<file path="src/rtl/router_vc_pkg.sv">
// Shared definitions for the VC router allocators: FSM encoding and index-width helper.
// Latency: n/a (types and constants only).
// Backpressure: n/a.
package router_vc_pkg;

  // Arbiter state encoding, shared so sibling allocators agree on it.
  localparam logic ST_IDLE   = 1'b0;
  localparam logic ST_LOCKED = 1'b1;

  typedef enum logic {
    IDLE   = ST_IDLE,
    LOCKED = ST_LOCKED
  } arb_state_t;

  // Width of a binary index able to address n requesters (at least 1 bit).
  function automatic int calc_num_req_log(input int n);
    for (int w = 1; w < 32; w++) begin
      if ((1 << w) >= n) return w;
    end
    return 32;
  endfunction

endpackage

</file>
<file path="src/rtl/encoder.sv">
// One-hot to binary encoder; all-zero input encodes to 0.
// Latency: combinational.
// Backpressure: none, pure function of its input.
module encoder #(
  parameter int lenght_in  = 8,
  parameter int lenght_out = 3
) (
  input  logic [lenght_in-1:0]  i_onehot,
  output logic [lenght_out-1:0] o_bin
);

  // OR together the indices of set bits; a one-hot input yields its index.
  always_comb begin
    o_bin = '0;
    for (int k = 0; k < lenght_in; k++) begin
      if (i_onehot[k]) o_bin = o_bin | lenght_out'(k);
    end
  end

endmodule

</file>
<file path="src/rtl/vc_switch_arbiter.sv">
// Round-robin, packet-locking arbiter sharing one output port among num_req VCs.
// Latency: request to registered grant 1 cycle; back-to-back packets without a bubble.
// Backpressure: ready low or req[g] low holds the grant with no transfer; lock ends only on a tail transfer.
module vc_switch_arbiter
  import router_vc_pkg::*;
#(
  parameter int num_req     = 8,
  parameter int num_req_log = calc_num_req_log(num_req)
) (
  input  logic                   clk,
  input  logic                   rst,
  input  logic [num_req-1:0]     req,
  input  logic [num_req-1:0]     tail,
  input  logic                   ready,
  output logic [num_req-1:0]     grant_oh,
  output logic [num_req_log-1:0] grant_id,
  output logic                   grant_valid,
  output logic                   xfer
);

  arb_state_t             r_state;
  logic [num_req_log-1:0] r_ptr;
  logic [num_req-1:0]     r_grant_oh;
  logic                   r_grant_valid;

  logic [num_req_log-1:0] w_grant_id;
  logic                   w_xfer;
  logic                   w_tail_xfer;
  logic [num_req_log-1:0] w_next_ptr;
  logic [num_req-1:0]     w_pick_vec;
  logic [num_req_log-1:0] w_pick_ptr;
  logic [num_req-1:0]     w_pick_oh;

  // First set bit of vec scanning from ptr upward, wrapping modulo num_req.
  function automatic logic [num_req-1:0] rr_pick(
    input logic [num_req-1:0]     vec,
    input logic [num_req_log-1:0] ptr
  );
    logic [num_req-1:0]     res;
    logic                   found;
    logic [num_req_log-1:0] idx;
    res   = '0;
    found = 1'b0;
    for (int i = 0; i < num_req; i++) begin
      idx = num_req_log'((int'(ptr) + i) % num_req);
      if (!found && vec[idx]) begin
        res[idx] = 1'b1;
        found    = 1'b1;
      end
    end
    return res;
  endfunction

  encoder #(
    .lenght_in  (num_req),
    .lenght_out (num_req_log)
  ) u_grant_enc (
    .i_onehot (r_grant_oh),
    .o_bin    (w_grant_id)
  );

  // Transfer strobe and next pointer; the pick vector excludes the finishing winner on a tail.
  always_comb begin
    w_xfer      = r_grant_valid & req[w_grant_id] & ready;
    w_tail_xfer = w_xfer & tail[w_grant_id];
    w_next_ptr  = (w_grant_id == num_req_log'(num_req - 1)) ? '0 : w_grant_id + 1'b1;
    if (r_state == IDLE) begin
      w_pick_vec = req;
      w_pick_ptr = r_ptr;
    end else begin
      w_pick_vec = req & ~r_grant_oh;
      w_pick_ptr = w_next_ptr;
    end
    w_pick_oh = rr_pick(w_pick_vec, w_pick_ptr);
  end

  // Arbiter FSM: grant from IDLE, hold while LOCKED, re-arbitrate on tail transfer.
  always_ff @(posedge clk) begin
    if (rst) begin
      r_state       <= IDLE;
      r_ptr         <= '0;
      r_grant_oh    <= '0;
      r_grant_valid <= 1'b0;
    end else begin
      case (r_state)
        IDLE: begin
          if (|w_pick_vec) begin
            r_grant_oh    <= w_pick_oh;
            r_grant_valid <= 1'b1;
            r_state       <= LOCKED;
          end
        end
        LOCKED: begin
          if (w_tail_xfer) begin
            r_ptr <= w_next_ptr;
            if (|w_pick_vec) begin
              r_grant_oh <= w_pick_oh;
            end else begin
              r_grant_oh    <= '0;
              r_grant_valid <= 1'b0;
              r_state       <= IDLE;
            end
          end
        end
      endcase
    end
  end

  assign grant_oh    = r_grant_oh;
  assign grant_id    = w_grant_id;
  assign grant_valid = r_grant_valid;
  assign xfer        = w_xfer;

endmodule

</file>
<file path="config.mk">
export PLATFORM = asap7
export DESIGN_NAME = vc_switch_arbiter
export DESIGN_NICKNAME = d
export VERILOG_FILES = /design/src/rtl/router_vc_pkg.sv /design/src/rtl/encoder.sv /design/src/rtl/vc_switch_arbiter.sv
export SDC_FILE = /design/constraint.sdc
export NUM_CORES = 1
export LEC_CHECK = 0
export BUFFER_PORTS_ARGS = -buffer_cell BUFx2_ASAP7_75t_R
export CAP_MARGIN = 20
export CORE_UTILIZATION = 40
export CORNER = BC
export DETAILED_ROUTE_END_ITERATION = 10
export HOLD_SLACK_MARGIN = 10.0
export SYNTH_ARGS = -nofsm -noshare
export SYNTH_HDL_FRONTEND = slang
export SYNTH_SLANG_ARGS = --single-unit
</file>
<file path="constraint.sdc">
# times in ps, capacitances in fF
create_clock -name clk -period 370 [get_ports clk]
set_input_delay 55.5 -clock clk [delete_from_list [all_inputs] [get_ports clk]]
set_output_delay 55.5 -clock clk [all_outputs]
set_load 0.5 [all_outputs]
</file>
Yosys cells after proc, flatten, opt, wreduce, memory -nomap -nowiden
Index checks and enable logic that the tools add are counted.
Word-level totals
  logic and storage cells: 144
  flip-flop bits (word level): 13
Operators by class
  add/sub/neg operators: 8
  muxes and demuxes: 72
  eq/ne operators: 4
  reduce and logical (&&, ||, !) cells: 26
  bitwise operators: 13
  order comparisons: 17
Operators by type and width (number)
  $mux 8: 12
  $or 8x8->8: 7
  $lt 3x4->1 const B: 9
  $mux 1: 31
  $bmux 1 s3: 10
  $demux 1 s3: 8
  $ge 3x1->1 const B: 8
  $mux 3: 6
  $pmux 8 s2: 1
  $logic_and 1x1->1: 15
  $add 3x3->3 const B: 4
  $and 8x8->8: 1
  $not 8->8: 1
  $reduce_or 8->1: 1
  $logic_not 1->1: 7
  $add 3x1->3 const B: 2
  $add 3x2->3 const B: 2
  $mux 2: 2
  $ne 2x1->1 const B: 2
  $pmux 1 s2: 2
  $reduce_and 2->1: 2
  $and 1x1->1: 3
  $eq 3x3->1 const B: 1
  $reduce_and 3->1: 1
  2 further kinds: 2

Logic depth before layout (Yosys ltp)
Gate-level depths: netlist of run 1.
  depth in word-level cells: 37
  mapped depth: 13
  mapped depth without buffers: 9

Cells and area by module
Synthesis of run 1 repeated with hierarchy kept, for this count alone.
Second synthesis, totals
  cells, all modules: 252
  area, all modules: 30.458 um^2
Modules (own cells, without submodules)
  vc_switch_arbiter: times used 1, cells each 249, area each 30.122 um^2
  encoder: times used 1, cells each 3, area each 0.335 um^2

Least setup slack after synthesis of run 1
No wires, ideal clock.
  path kind: register to register
  start: reg r_grant_oh[5], in the netlist grant_oh[5]
  end: reg r_grant_oh[5], in the netlist grant_oh[5]
  clock period less this slack: 310.2 ps
  arrival time: 295.1 ps
  required time: 354.9 ps
  path slack: 59.8 ps
  buffers on the path: 3
  stages on the path, launching flop included: 13
  cell sequence: DFFHQNx1 > BUFx6f > AND4x1 > BUFx6f > BUFx12f > OR3x1 > AO31x2 > XNOR2x2 > NAND2x1 > AND3x4 > AND4x2 > OA211x2 > OA31x2
Between the ends
  longest elaborated chain between the ends: 33
  elaborated cells between the ends (all ways): 124
  classes of those cells: add/sub (8); order compare (16); eq/ne (3); mux (61); bitwise (12); reduce/logical (24)
Ends and longest elaborated chain
  start: declaration: line vc_switch_arbiter.sv:23  | logic [num_req-1:0] r_grant_oh;
  start signal: assignment: line vc_switch_arbiter.sv:88  | r_grant_oh <= w_pick_oh;
  start signal: assignment: line vc_switch_arbiter.sv:97  | r_grant_oh <= w_pick_oh;
  branches (longest 33 deep; another with $lt 3x4->1)
Several ways; the timed one is not identified. The select of a mux whose other input is x is not followed.
A chain may end at the register's enable or synchronous reset.

Final worst setup path of run 1
  start: reg r_grant_oh[7], in the netlist grant_oh[7]
  end: reg r_grant_oh[3], in the netlist grant_oh[3]
Between the ends
  longest elaborated chain between the ends: 31
  elaborated cells between the ends (all ways): 122
  classes of those cells: add/sub (8); order compare (16); eq/ne (3); mux (59); bitwise (12); reduce/logical (24)
Ends and longest elaborated chain
  branches (longest 31 deep; another with $lt 3x4->1)
Several ways; the timed one is not identified. The select of a mux whose other input is x is not followed.

==> results by group, run 1 <==
Status
  • Status: completed

Placement
  • Placed Instance Area: between 40 and 50 sq um
  • PortBufs: 31
  • Final Wtd Congestion: between 0.5 and 0.6
  • Cell total after placement: 412
  • Dpl hpwl: roughly 760 um

Finish
  • Post-layout nets: between 300 and 400
  • Commonest non-fill, non-tap cells in the layout: BUFx2, NAND2x1, INVx1, AND2x2
  • Area growth, synth to finish: 9.100%
  • Fill cells: ~500
  • Layout cell share with drive strength beyond 1: 0.4509
  • Design Area, Final: roughly 42 sq um
  • Most common cell after layout, fill and taps aside: BUFx2
  • Final core occ: 0.4529
  • Final cell count without fillers: roughly 420
  • ANT cells: 0

Setup path
  • Setup crit end kind: register
  • Startpoint Class: register
  • Terminus of the critical flop-to-flop path: grant_oh[3]
  • Worst EP required: just under 400 ps
  • Crit-path max FO: 13
  • Arr. time, crit path: between 300 and 400 ps
  • Setup CP Type: register to register
  • Reg2Reg Launch Point: grant_oh[7]
  • R2R setup slack: roughly 18 ps
  • Critical path launch point: grant_oh[7]
  • Cells on worst reg2reg path: 10

Die
  • Die Y: around 12 um
  • Die Area: about 140 sq um
  • Num rows: 35
  • Die Span X: ~12 um
  • # IOs: 32
  • Initial Util: 0.4151
  • Placeable core area: slightly above 90 sq um

Timing
  • Hold slack: approximately 53 ps
  • Pins over their slew limit: 0
  • Tmin final: around 350 ps
  • Final hold vios: 0
  • Fmax: between 2 and 3 GHz
  • Setup Skew: 3.217 ps
  • Slew headroom: 0.7251
  • Fin crit share: 0.9517
  • Slew of the pin with the lowest slew margin: about 88 ps
  • TNS Setup: 0 ps
  • Final Setup Violations: 0
  • RSZ-0062 raised after global routing: false

Route
  • WL M3: ~480 um
  • Total Wirelength: approximately 960 um
  • Iteration-0 DRC Markers: about 150
  • DRC violations left: 0
  • First drt pass iteration count: 4
  • Antenna-violating nets left: 0
  • WL per Instance: roughly 2.3 um
  • M4 Routed Length: just over 80 um
  • Via/cell ratio: 8.135
  • M2 Wirelength: between 300 and 400 um
  • Via count: between 3k and 4k

CTS
  • CTS tree: built
  • Later-pin clock latency in the skew report: about 33 ps
  • Root buffer cell: BUFx2
  • Post-CTS setup buffer count: 0
  • Total clock buffers created by CTS: 3
  • Clock tree sinks: 13
  • Clock slew at reported path FFs: 22 ps
  • Post-CTS sizing: 0
  • CTS H-tree lvls: 1
  • Clock Tree Buf Depth: 2
  • # hold bufs at CTS: 0

Pwr
  • Worst IR Drop VDD: between 0.002 and 0.003 V
  • Power Dens Cells: about 14,000 nW/um^2
  • Leakage: 24.35 nW

Hold path
  • Worst hold stages: 3
  • Hold Startpoint: rst
  • WHS Endpoint: grant_oh[6]
  • Worst hold path class: primary input to register

Logic synthesis
  • Synth Cell Area: about 38 sq um
  • Post-synth cell types: 43
  • #FFs+latches synth: 13
  • Post-Synthesis Net Count: 338
  • Cells after Synth: between 300 and 400
  • YS warnings: 1
  • Ys async rst share: 0
  • Top FF cell, synth: DFFHQNx1
  • Syn Area/Cell: between 0.1 and 0.15 sq um
  • Post-synthesis sequential area ratio: 0.09943

Global route
  • Total GRT Usage: 0.08456
  • Congestion Overflow GR: 0
  • Largest net degree at the start of global routing: 41
  • Global-route wire length before repair: roughly 1500 um
  • Number of global-route vias before repair: between 2k and 3k

Flow run
  • Max-cap check violation count: 0
==> state kept, by name (all words and copies together), names as in the netlist <==
signal,cells
grant_oh,8
grant_valid,1
r_state,1
r_ptr,3
==> critical path, stage by stage (launching register included) <==
cell and delay [ps]:
DFFHQNx1 54, AND4x1 52, BUFx6f 27, NOR2x2 10, OR3x1 28, AO22x1 29
OAI21x1 10, AND4x1 43, AND4x2 37, AO221x1 25, OA211x2 20
==> synthesized netlist by cell type (2+ instances only) <==
cell type | n | area (sq um)
AOI21x1 | 13 | 1.516
NOR3x1 | 2 | 0.3208
AO22x1 | 6 | 0.7873
AOI211x1 | 3 | 0.5249
NOR2x1 | 8 | 0.6998
AND3x2 | 2 | 0.2041
AND3x1 | 12 | 1.050
AND4x2 | 2 | 0.2333
INVx1 | 22 | 0.9623
DFFHQNx1 | 13 | 3.791
AO32x1 | 5 | 0.5832
AND4x1 | 20 | 2.041
OR2x2 | 4 | 0.3499
BUFx3 | 2 | 0.1750
AND2x2 | 22 | 1.925
AO211x2 | 7 | 1.633
XNOR2x2 | 2 | 0.3208
OA31x2 | 13 | 2.843
OR3x1 | 14 | 1.225
BUFx6f | 5 | 0.7290
AO21x1 | 15 | 1.312
NAND2x1 | 23 | 2.012
BUFx2 | 13 | 0.9477
XOR2x2 | 2 | 0.3208
OA211x2 | 20 | 2.333
BUFx12f | 2 | 0.5249
OAI21x1 | 14 | 1.633
OA21x2 | 19 | 1.939
BUFx4f | 3 | 0.3499
AO221x1 | 18 | 2.624
==> report_power, final <==
group	leakage (nW)	total [W]	internal [W]	switching, W
registers	2.10	0.0000712	0.0000633	0.00000793
clock network	0.174	0.0000349	0.0000144	0.0000205
logic	22.1	0.000468	0.000209	0.000259
==> kinds of logic (layout without fill, tap and decap cells) <==
kind of cell | after synthesis | after routing | share of synthesized area
XOR/XNOR | 4 | 4 | 0.01683
AND/OR/NAND/NOR | 118 | 118 | 0.3036
buffers and inverters | 47 | 74 | 0.09675
flip-flops | 13 | 13 | 0.09943
AO/OA/AOI/OAI | 137 | 137 | 0.4834
==> how the worst max path moves through the flow <==
| stage | endpoint | slack, ps | cells past startpoint |
|---|---|---|---|
| 2_1_floorplan | grant_oh[5] | 60 | 12 |
| 3_3_place_gp | grant_oh[2] | 24 | 10 |
| 3_5_place_dp | grant_oh[3] | 23 | 10 |
| 4_1_cts | grant_oh[3] | 24 | 10 |
| 5_1_grt | grant_oh[2] | 11 | 11 |
| 6_report | grant_oh[3] | 18 | 10 |
==> per-layer routing <==
layer / vias up / GRT usage / share of wire
M7: - / 0 / 0
M5: 0 / 0.01483 / 0.018
M4: 19 / 0.01812 / 0.086
M1: 1289 / - / -
M6: 0 / 0 / 0
M3: 231 / 0.1763 / 0.50
M2: 1845 / 0.1977 / 0.39
==> metrics by stage <==
step,setup WS [ps],power [W]
2_1_floorplan,59.80,0.0004943
3_3_place_gp,23.58,0.0005344
3_5_place_dp,23.03,0.0005361
4_1_cts,23.51,0.0005709
5_1_grt,10.87,0.0005920
6_report,17.86,0.0005741
==> area by class of cell <==
class	count	area, sq um	area share
multi-input cells	259	30.65	0.7368
well taps	70	2.041	0.04907
inverters	22	0.9623	0.02313
repair buffers	48	3.864	0.09288
flip-flops and latches	13	3.791	0.09113
clock buffers	4	0.2916	0.007010
Note: power is estimated with default switching activity, not from simulation.
==> run 2: changes to the inputs <==
Settings changed: CORE_UTILIZATION 40 to 60, PLACE_DENSITY from default to 0.83.
==> run 2 against run 1 <==
  * Worst hold slack improved by 1.0 ps
  * Critical path depth stayed put
  * Die area is 28% lower
  * Non-clock buffer count decreased by 3
  * Clock-buffer cell count is the same
  * Sequential power increased by 2%
  * Design area shrank 1.5%
  * Register-to-register slack barely moved
  * Sequential share of layout area rose by 0.14 points
  * Worst setup slack lost 1.5 ps
  * Sequential cell count is the same
  * Core utilization is 21 points higher
  * Critical path type unchanged
==> results by group, run 2 (synthesis results as in run 1) <==
Status
  • Status: completed

CTS
  • Clock Tree Buf Depth: 2
  • CTS tree: built
  • Clock tree sinks: 13
  • Root buffer cell: BUFx2
  • CTS H-tree lvls: 1
  • # hold bufs at CTS: 0
  • Post-CTS sizing: 0
  • Total clock buffers created by CTS: 3
  • Clock slew at reported path FFs: 21 ps
  • Later-pin clock latency in the skew report: around 33 ps
  • Post-CTS setup buffer count: 0

Finish
  • Commonest non-fill, non-tap cells in the layout: BUFx2, NAND2x1, INVx1, AND2x2
  • ANT cells: 0
  • Area growth, synth to finish: 7.494%
  • Post-layout nets: between 300 and 400
  • Design Area, Final: 40.98 sq um
  • Largest register FFs: 8
  • Fill cells: 366
  • Layout cell share with drive strength beyond 1: 0.4461
  • Most common cell after layout, fill and taps aside: BUFx2

Placement
  • Final Wtd Congestion: around 0.60
  • Dpl hpwl: between 600 and 700 um
  • Placed Instance Area: roughly 41 sq um
  • PortBufs: 31
  • Pre-CTS setup slack: roughly 24 ps

Pwr
  • Leakage: between 20 and 25 nW
  • Power Dens Cells: 13,810 nW/um^2
  • Worst IR Drop VDD: 0.003671 V

Route
  • WL per Instance: about 2.2 um
  • Total Wirelength: 895 um
  • Iteration-0 DRC Markers: around 100
  • DRC violations left: 0
  • Via count: 3,463
  • Antenna-violating nets left: 0
  • Via/cell ratio: 8.636
  • First drt pass iteration count: 2

Die
  • # IOs: 32
  • Num rows: 29
  • Die Y: 9.971 um
  • Initial Util: 0.6134
  • Die Span X: 9.971 um
  • Placeable core area: roughly 62 sq um
  • Die Area: 99.42 sq um

Hold path
  • Worst hold path class: primary input to register

Setup path
  • Startpoint Class: register
  • Crit-path max FO: 34
  • Setup CP Type: register to register
  • Arr. time, crit path: around 380 ps
  • Worst EP required: between 300 and 400 ps
  • Setup crit end kind: register

Global route
  • Congestion Overflow GR: 0
  • Largest net degree at the start of global routing: 43
  • Total GRT Usage: 0.1077
  • Number of global-route vias before repair: approximately 3.0k
  • Global-route wire length before repair: 1408 um

Timing
  • Hold slack: about 54 ps
  • Pins over their slew limit: 0
  • Slew headroom: 0.7752
  • Fmax: ~2.8 GHz
  • Fin crit share: 0.9558
  • Final Setup Violations: 0
  • Final hold vios: 0
  • Slew of the pin with the lowest slew margin: between 70 and 80 ps
  • Setup Skew: ~3.6 ps
  • RSZ-0062 raised after global routing: false
  • TNS Setup: 0 ps
  • Final worst setup slack: between 15 and 20 ps
  • Tmin final: 353.6 ps

Flow run
  • Max-cap check violation count: 0
## run 2: changes by cell type in the layout (fill, tap and decap cells not counted)
cell,change
BUFx3,-3
## run 2: cell type report
| class | count | area [sq um] | share of cell area |
|---|---|---|---|
| multi-input cells | 259 | 30.65 | 0.7478 |
| flip-flops and latches | 13 | 3.791 | 0.09249 |
| repair buffers | 45 | 3.601 | 0.08787 |
| well taps | 58 | 1.691 | 0.04127 |
| inverters | 22 | 0.9623 | 0.02348 |
| clock buffers | 4 | 0.2916 | 0.007115 |
## run 2: path summary, 6_finish.rpt
check | start | end | slack, ps | cells after the start
setup / recovery | grant_oh[7] | grant_oh[5] | 16 | 10
hold / removal | rst | grant_oh[0] | 54 | 3
setup reg to reg | grant_oh[7] | grant_oh[5] | 16 | 10
hold reg to reg | grant_oh[0] | grant_oh[0] | 61 | 2
## run 2: per-layer routing
metal | GRT usage | part of all wire | up-vias | wire length (um)
M3 | 0.2243 | 0.50 | 307 | 449
M5 | 0.02399 | 0.021 | 0 | 19
M7 | 0 | 0 | - | 0
M4 | 0.01890 | 0.14 | 19 | 127
M2 | 0.2497 | 0.33 | 1853 | 299
M1 | - | - | 1284 | -
M6 | 0 | 0 | 0 | 0
## run 2: report_power, final
part	internal [W]	switching (W)
sequential	0.0000633	0.00000895
clock	0.0000144	0.0000196
combinational	0.000206	0.000254
## run 2: critical path: stages (launching register included)
cell and delay (ps):
DFFHQNx1 61, AND4x1 28, BUFx6f 24, XOR2x2 29, AO21x1 22, AO22x2 30, OAI21x1 13, AND4x1 42
AND4x2 37, OA211x2 23, OA31x2 21
## run 2: through the flow
step	utilization	power [W]	std cells
floorplan	-	0.0004943	319
global placement	0.6547	0.0005229	397
detailed placement	0.6547	0.0005273	397
CTS	0.6594	0.0005607	401
global route	0.6594	0.0005810	401
finish	0.6594	0.0005660	401
==> run 3: changes to the inputs <==
Settings changed: CORE_MARGIN from default to 0.5.
==> run 3 against run 2 <==
  * Sequential power about the same
  * Critical path type unchanged
  * Clock skew decreased by 0.99 ps
  * Register-to-register slack about the same
  * Non-clock buffer count unchanged
  * Critical path depth unchanged
  * Largest cell class unchanged
  * Global-route usage increased by 3.0 points
  * Clock-buffer cell count unchanged
  * Power increased by 0.15%
  * Worst hold slack got worse by 1.3 ps
  * Clock power about the same
  * Design area unchanged
  * Final cell count unchanged
==> results by group, run 3 (synthesis results as in run 1) <==
Die
  • Num rows: 29
  • Placeable core area: 61.73 sq um
  • # IOs: 32
  • Die Span X: 8.971 um
  • Die Y: approximately 9 um
  • Initial Util: 0.6176
  • Die Area: just over 80 sq um

Hold path
  • Worst hold path class: primary input to register

Setup path
  • Crit-path max FO: 34
  • Setup CP Type: register to register
  • Setup crit end kind: register
  • Startpoint Class: register
  • Worst EP required: 395 ps
  • Arr. time, crit path: approximately 380 ps

Finish
  • Reg area: between 3 and 4 sq um
  • Post-layout nets: 363
  • Fill cells: 318
  • Largest register FFs: 8
  • Commonest non-fill, non-tap cells in the layout: BUFx2, NAND2x1, INVx1, AND2x2
  • Layout cell share with drive strength beyond 1: 0.4461
  • Multi-input logic area: approximately 31 sq um
  • Design Area, Final: roughly 41 sq um
  • Area growth, synth to finish: 7.494%
  • ANT cells: 0
  • Most common cell after layout, fill and taps aside: BUFx2

Timing
  • Final hold vios: 0
  • RSZ-0062 raised after global routing: false
  • Final worst setup slack: 15.11 ps
  • Slew headroom: 0.7079
  • Setup Skew: 2.658 ps
  • Final Setup Violations: 0
  • Fmax: between 2 and 3 GHz
  • Tmin final: between 300 and 400 ps
  • Fin crit share: 0.9592
  • Pins over their slew limit: 0
  • TNS Setup: 0 ps
  • Slew of the pin with the lowest slew margin: 93.49 ps

Global route
  • Congestion Overflow GR: 0
  • Number of global-route vias before repair: just under 3k
  • GR Layer Usage M3: 0.2809
  • Global-route wire length before repair: 1394 um
  • Largest net degree at the start of global routing: 37
  • Global routing usage on M2: 0.3262
  • GRT Max-Usage Layer: M2
  • M4 usage: 0.02575
  • Total GRT Usage: 0.1378

CTS
  • CTS tree: built
  • CTS H-tree lvls: 1
  • Clock tree sinks: 13
  • Total clock buffers created by CTS: 3
  • Clock Tree Buf Depth: 2
  • Post-CTS sizing: 0
  • Clock slew at reported path FFs: around 20 ps
  • # hold bufs at CTS: 0
  • Later-pin clock latency in the skew report: 33 ps
  • Root buffer cell: BUFx2
  • Post-CTS setup buffer count: 0

Placement
  • Placed Instance Area: roughly 41 sq um
  • PortBufs: 31
  • Dpl hpwl: between 600 and 700 um
  • Pre-CTS setup slack: about 25 ps
  • Final Wtd Congestion: between 0.5 and 0.6

Route
  • Via count: 3,408
  • DRC violations left: 0
  • First drt pass iteration count: 4
  • Total Wirelength: between 800 and 900 um
  • WL M3: roughly 450 um
  • Via/cell ratio: approximately 8.5
  • M4 Routed Length: approximately 110 um
  • Antenna-violating nets left: 0
  • Iteration-0 DRC Markers: between 70 and 80
  • WL per Instance: about 2.2 um
  • M2 Wirelength: ~300 um

Pwr
  • Worst IR Drop VDD: roughly 0.0039 V
  • Leakage: approximately 24 nW
  • Power Dens Cells: about 14,000 nW/um^2

Status
  • Status: completed

Flow run
  • Max-cap check violation count: 0
-- run 3: cell counts in the layout (fill, tap and decap cells not counted) --
No cell type changed its count.
-- run 3: path summary, 6_finish.rpt --
kind,from,endpoint,slack (ps),cells after the start
hold reg to reg,grant_oh[6],grant_oh[6],61,2
setup / recovery,grant_oh[7],grant_oh[5],15,10
setup reg to reg,grant_oh[7],grant_oh[5],15,10
hold / removal,rst,grant_oh[2],53,3
-- run 3: cell type report --
| type | instances | area share |
|---|---|---|
| sequential | 13 | 0.09249 |
| timing repair buffer | 45 | 0.08787 |
| inverter | 22 | 0.02348 |
| tap | 58 | 0.04127 |
| clock buffer | 4 | 0.007115 |
| multi-input combinational | 259 | 0.7478 |
-- run 3: metrics by stage --
step | power [W] | hold WS [ps] | util | cells
6_report | 0.0005668 | 52.65 | 0.6639 | 401
5_1_grt | 0.0005805 | 53.50 | 0.6639 | 401
4_1_cts | 0.0005600 | 52.81 | 0.6639 | 401
3_5_place_dp | 0.0005268 | 61.82 | 0.6592 | 397
3_3_place_gp | 0.0005222 | 61.36 | 0.6592 | 397
2_1_floorplan | 0.0004943 | 55.03 | - | 319
-- run 3: worst max-delay path: stages (launching register included) --
cell and delay (ps):
DFFHQNx1 60, AND4x1 28, BUFx6f 23, XOR2x2 29, AO21x1 22, AO22x2 30, OAI21x1 13, AND4x1 42
AND4x2 37, OA211x2 23, OA31x2 21
-- run 3: where the power goes --
part | switching, W | total (W) | internal [W]
clock | 0.0000195 | 0.0000339 | 0.0000144
combinational | 0.000256 | 0.000461 | 0.000205
sequential | 0.00000875 | 0.0000721 | 0.0000633
total | 0.000284 | 0.000567 | 0.000282
-- run 3: layer usage --
layer / up-vias / part of all wire
M1: 1283 / -
M2: 1776 / 0.34
M3: 310 / 0.51
M4: 39 / 0.13
M5: 0 / 0.026
M6: 0 / 0
M7: - / 0
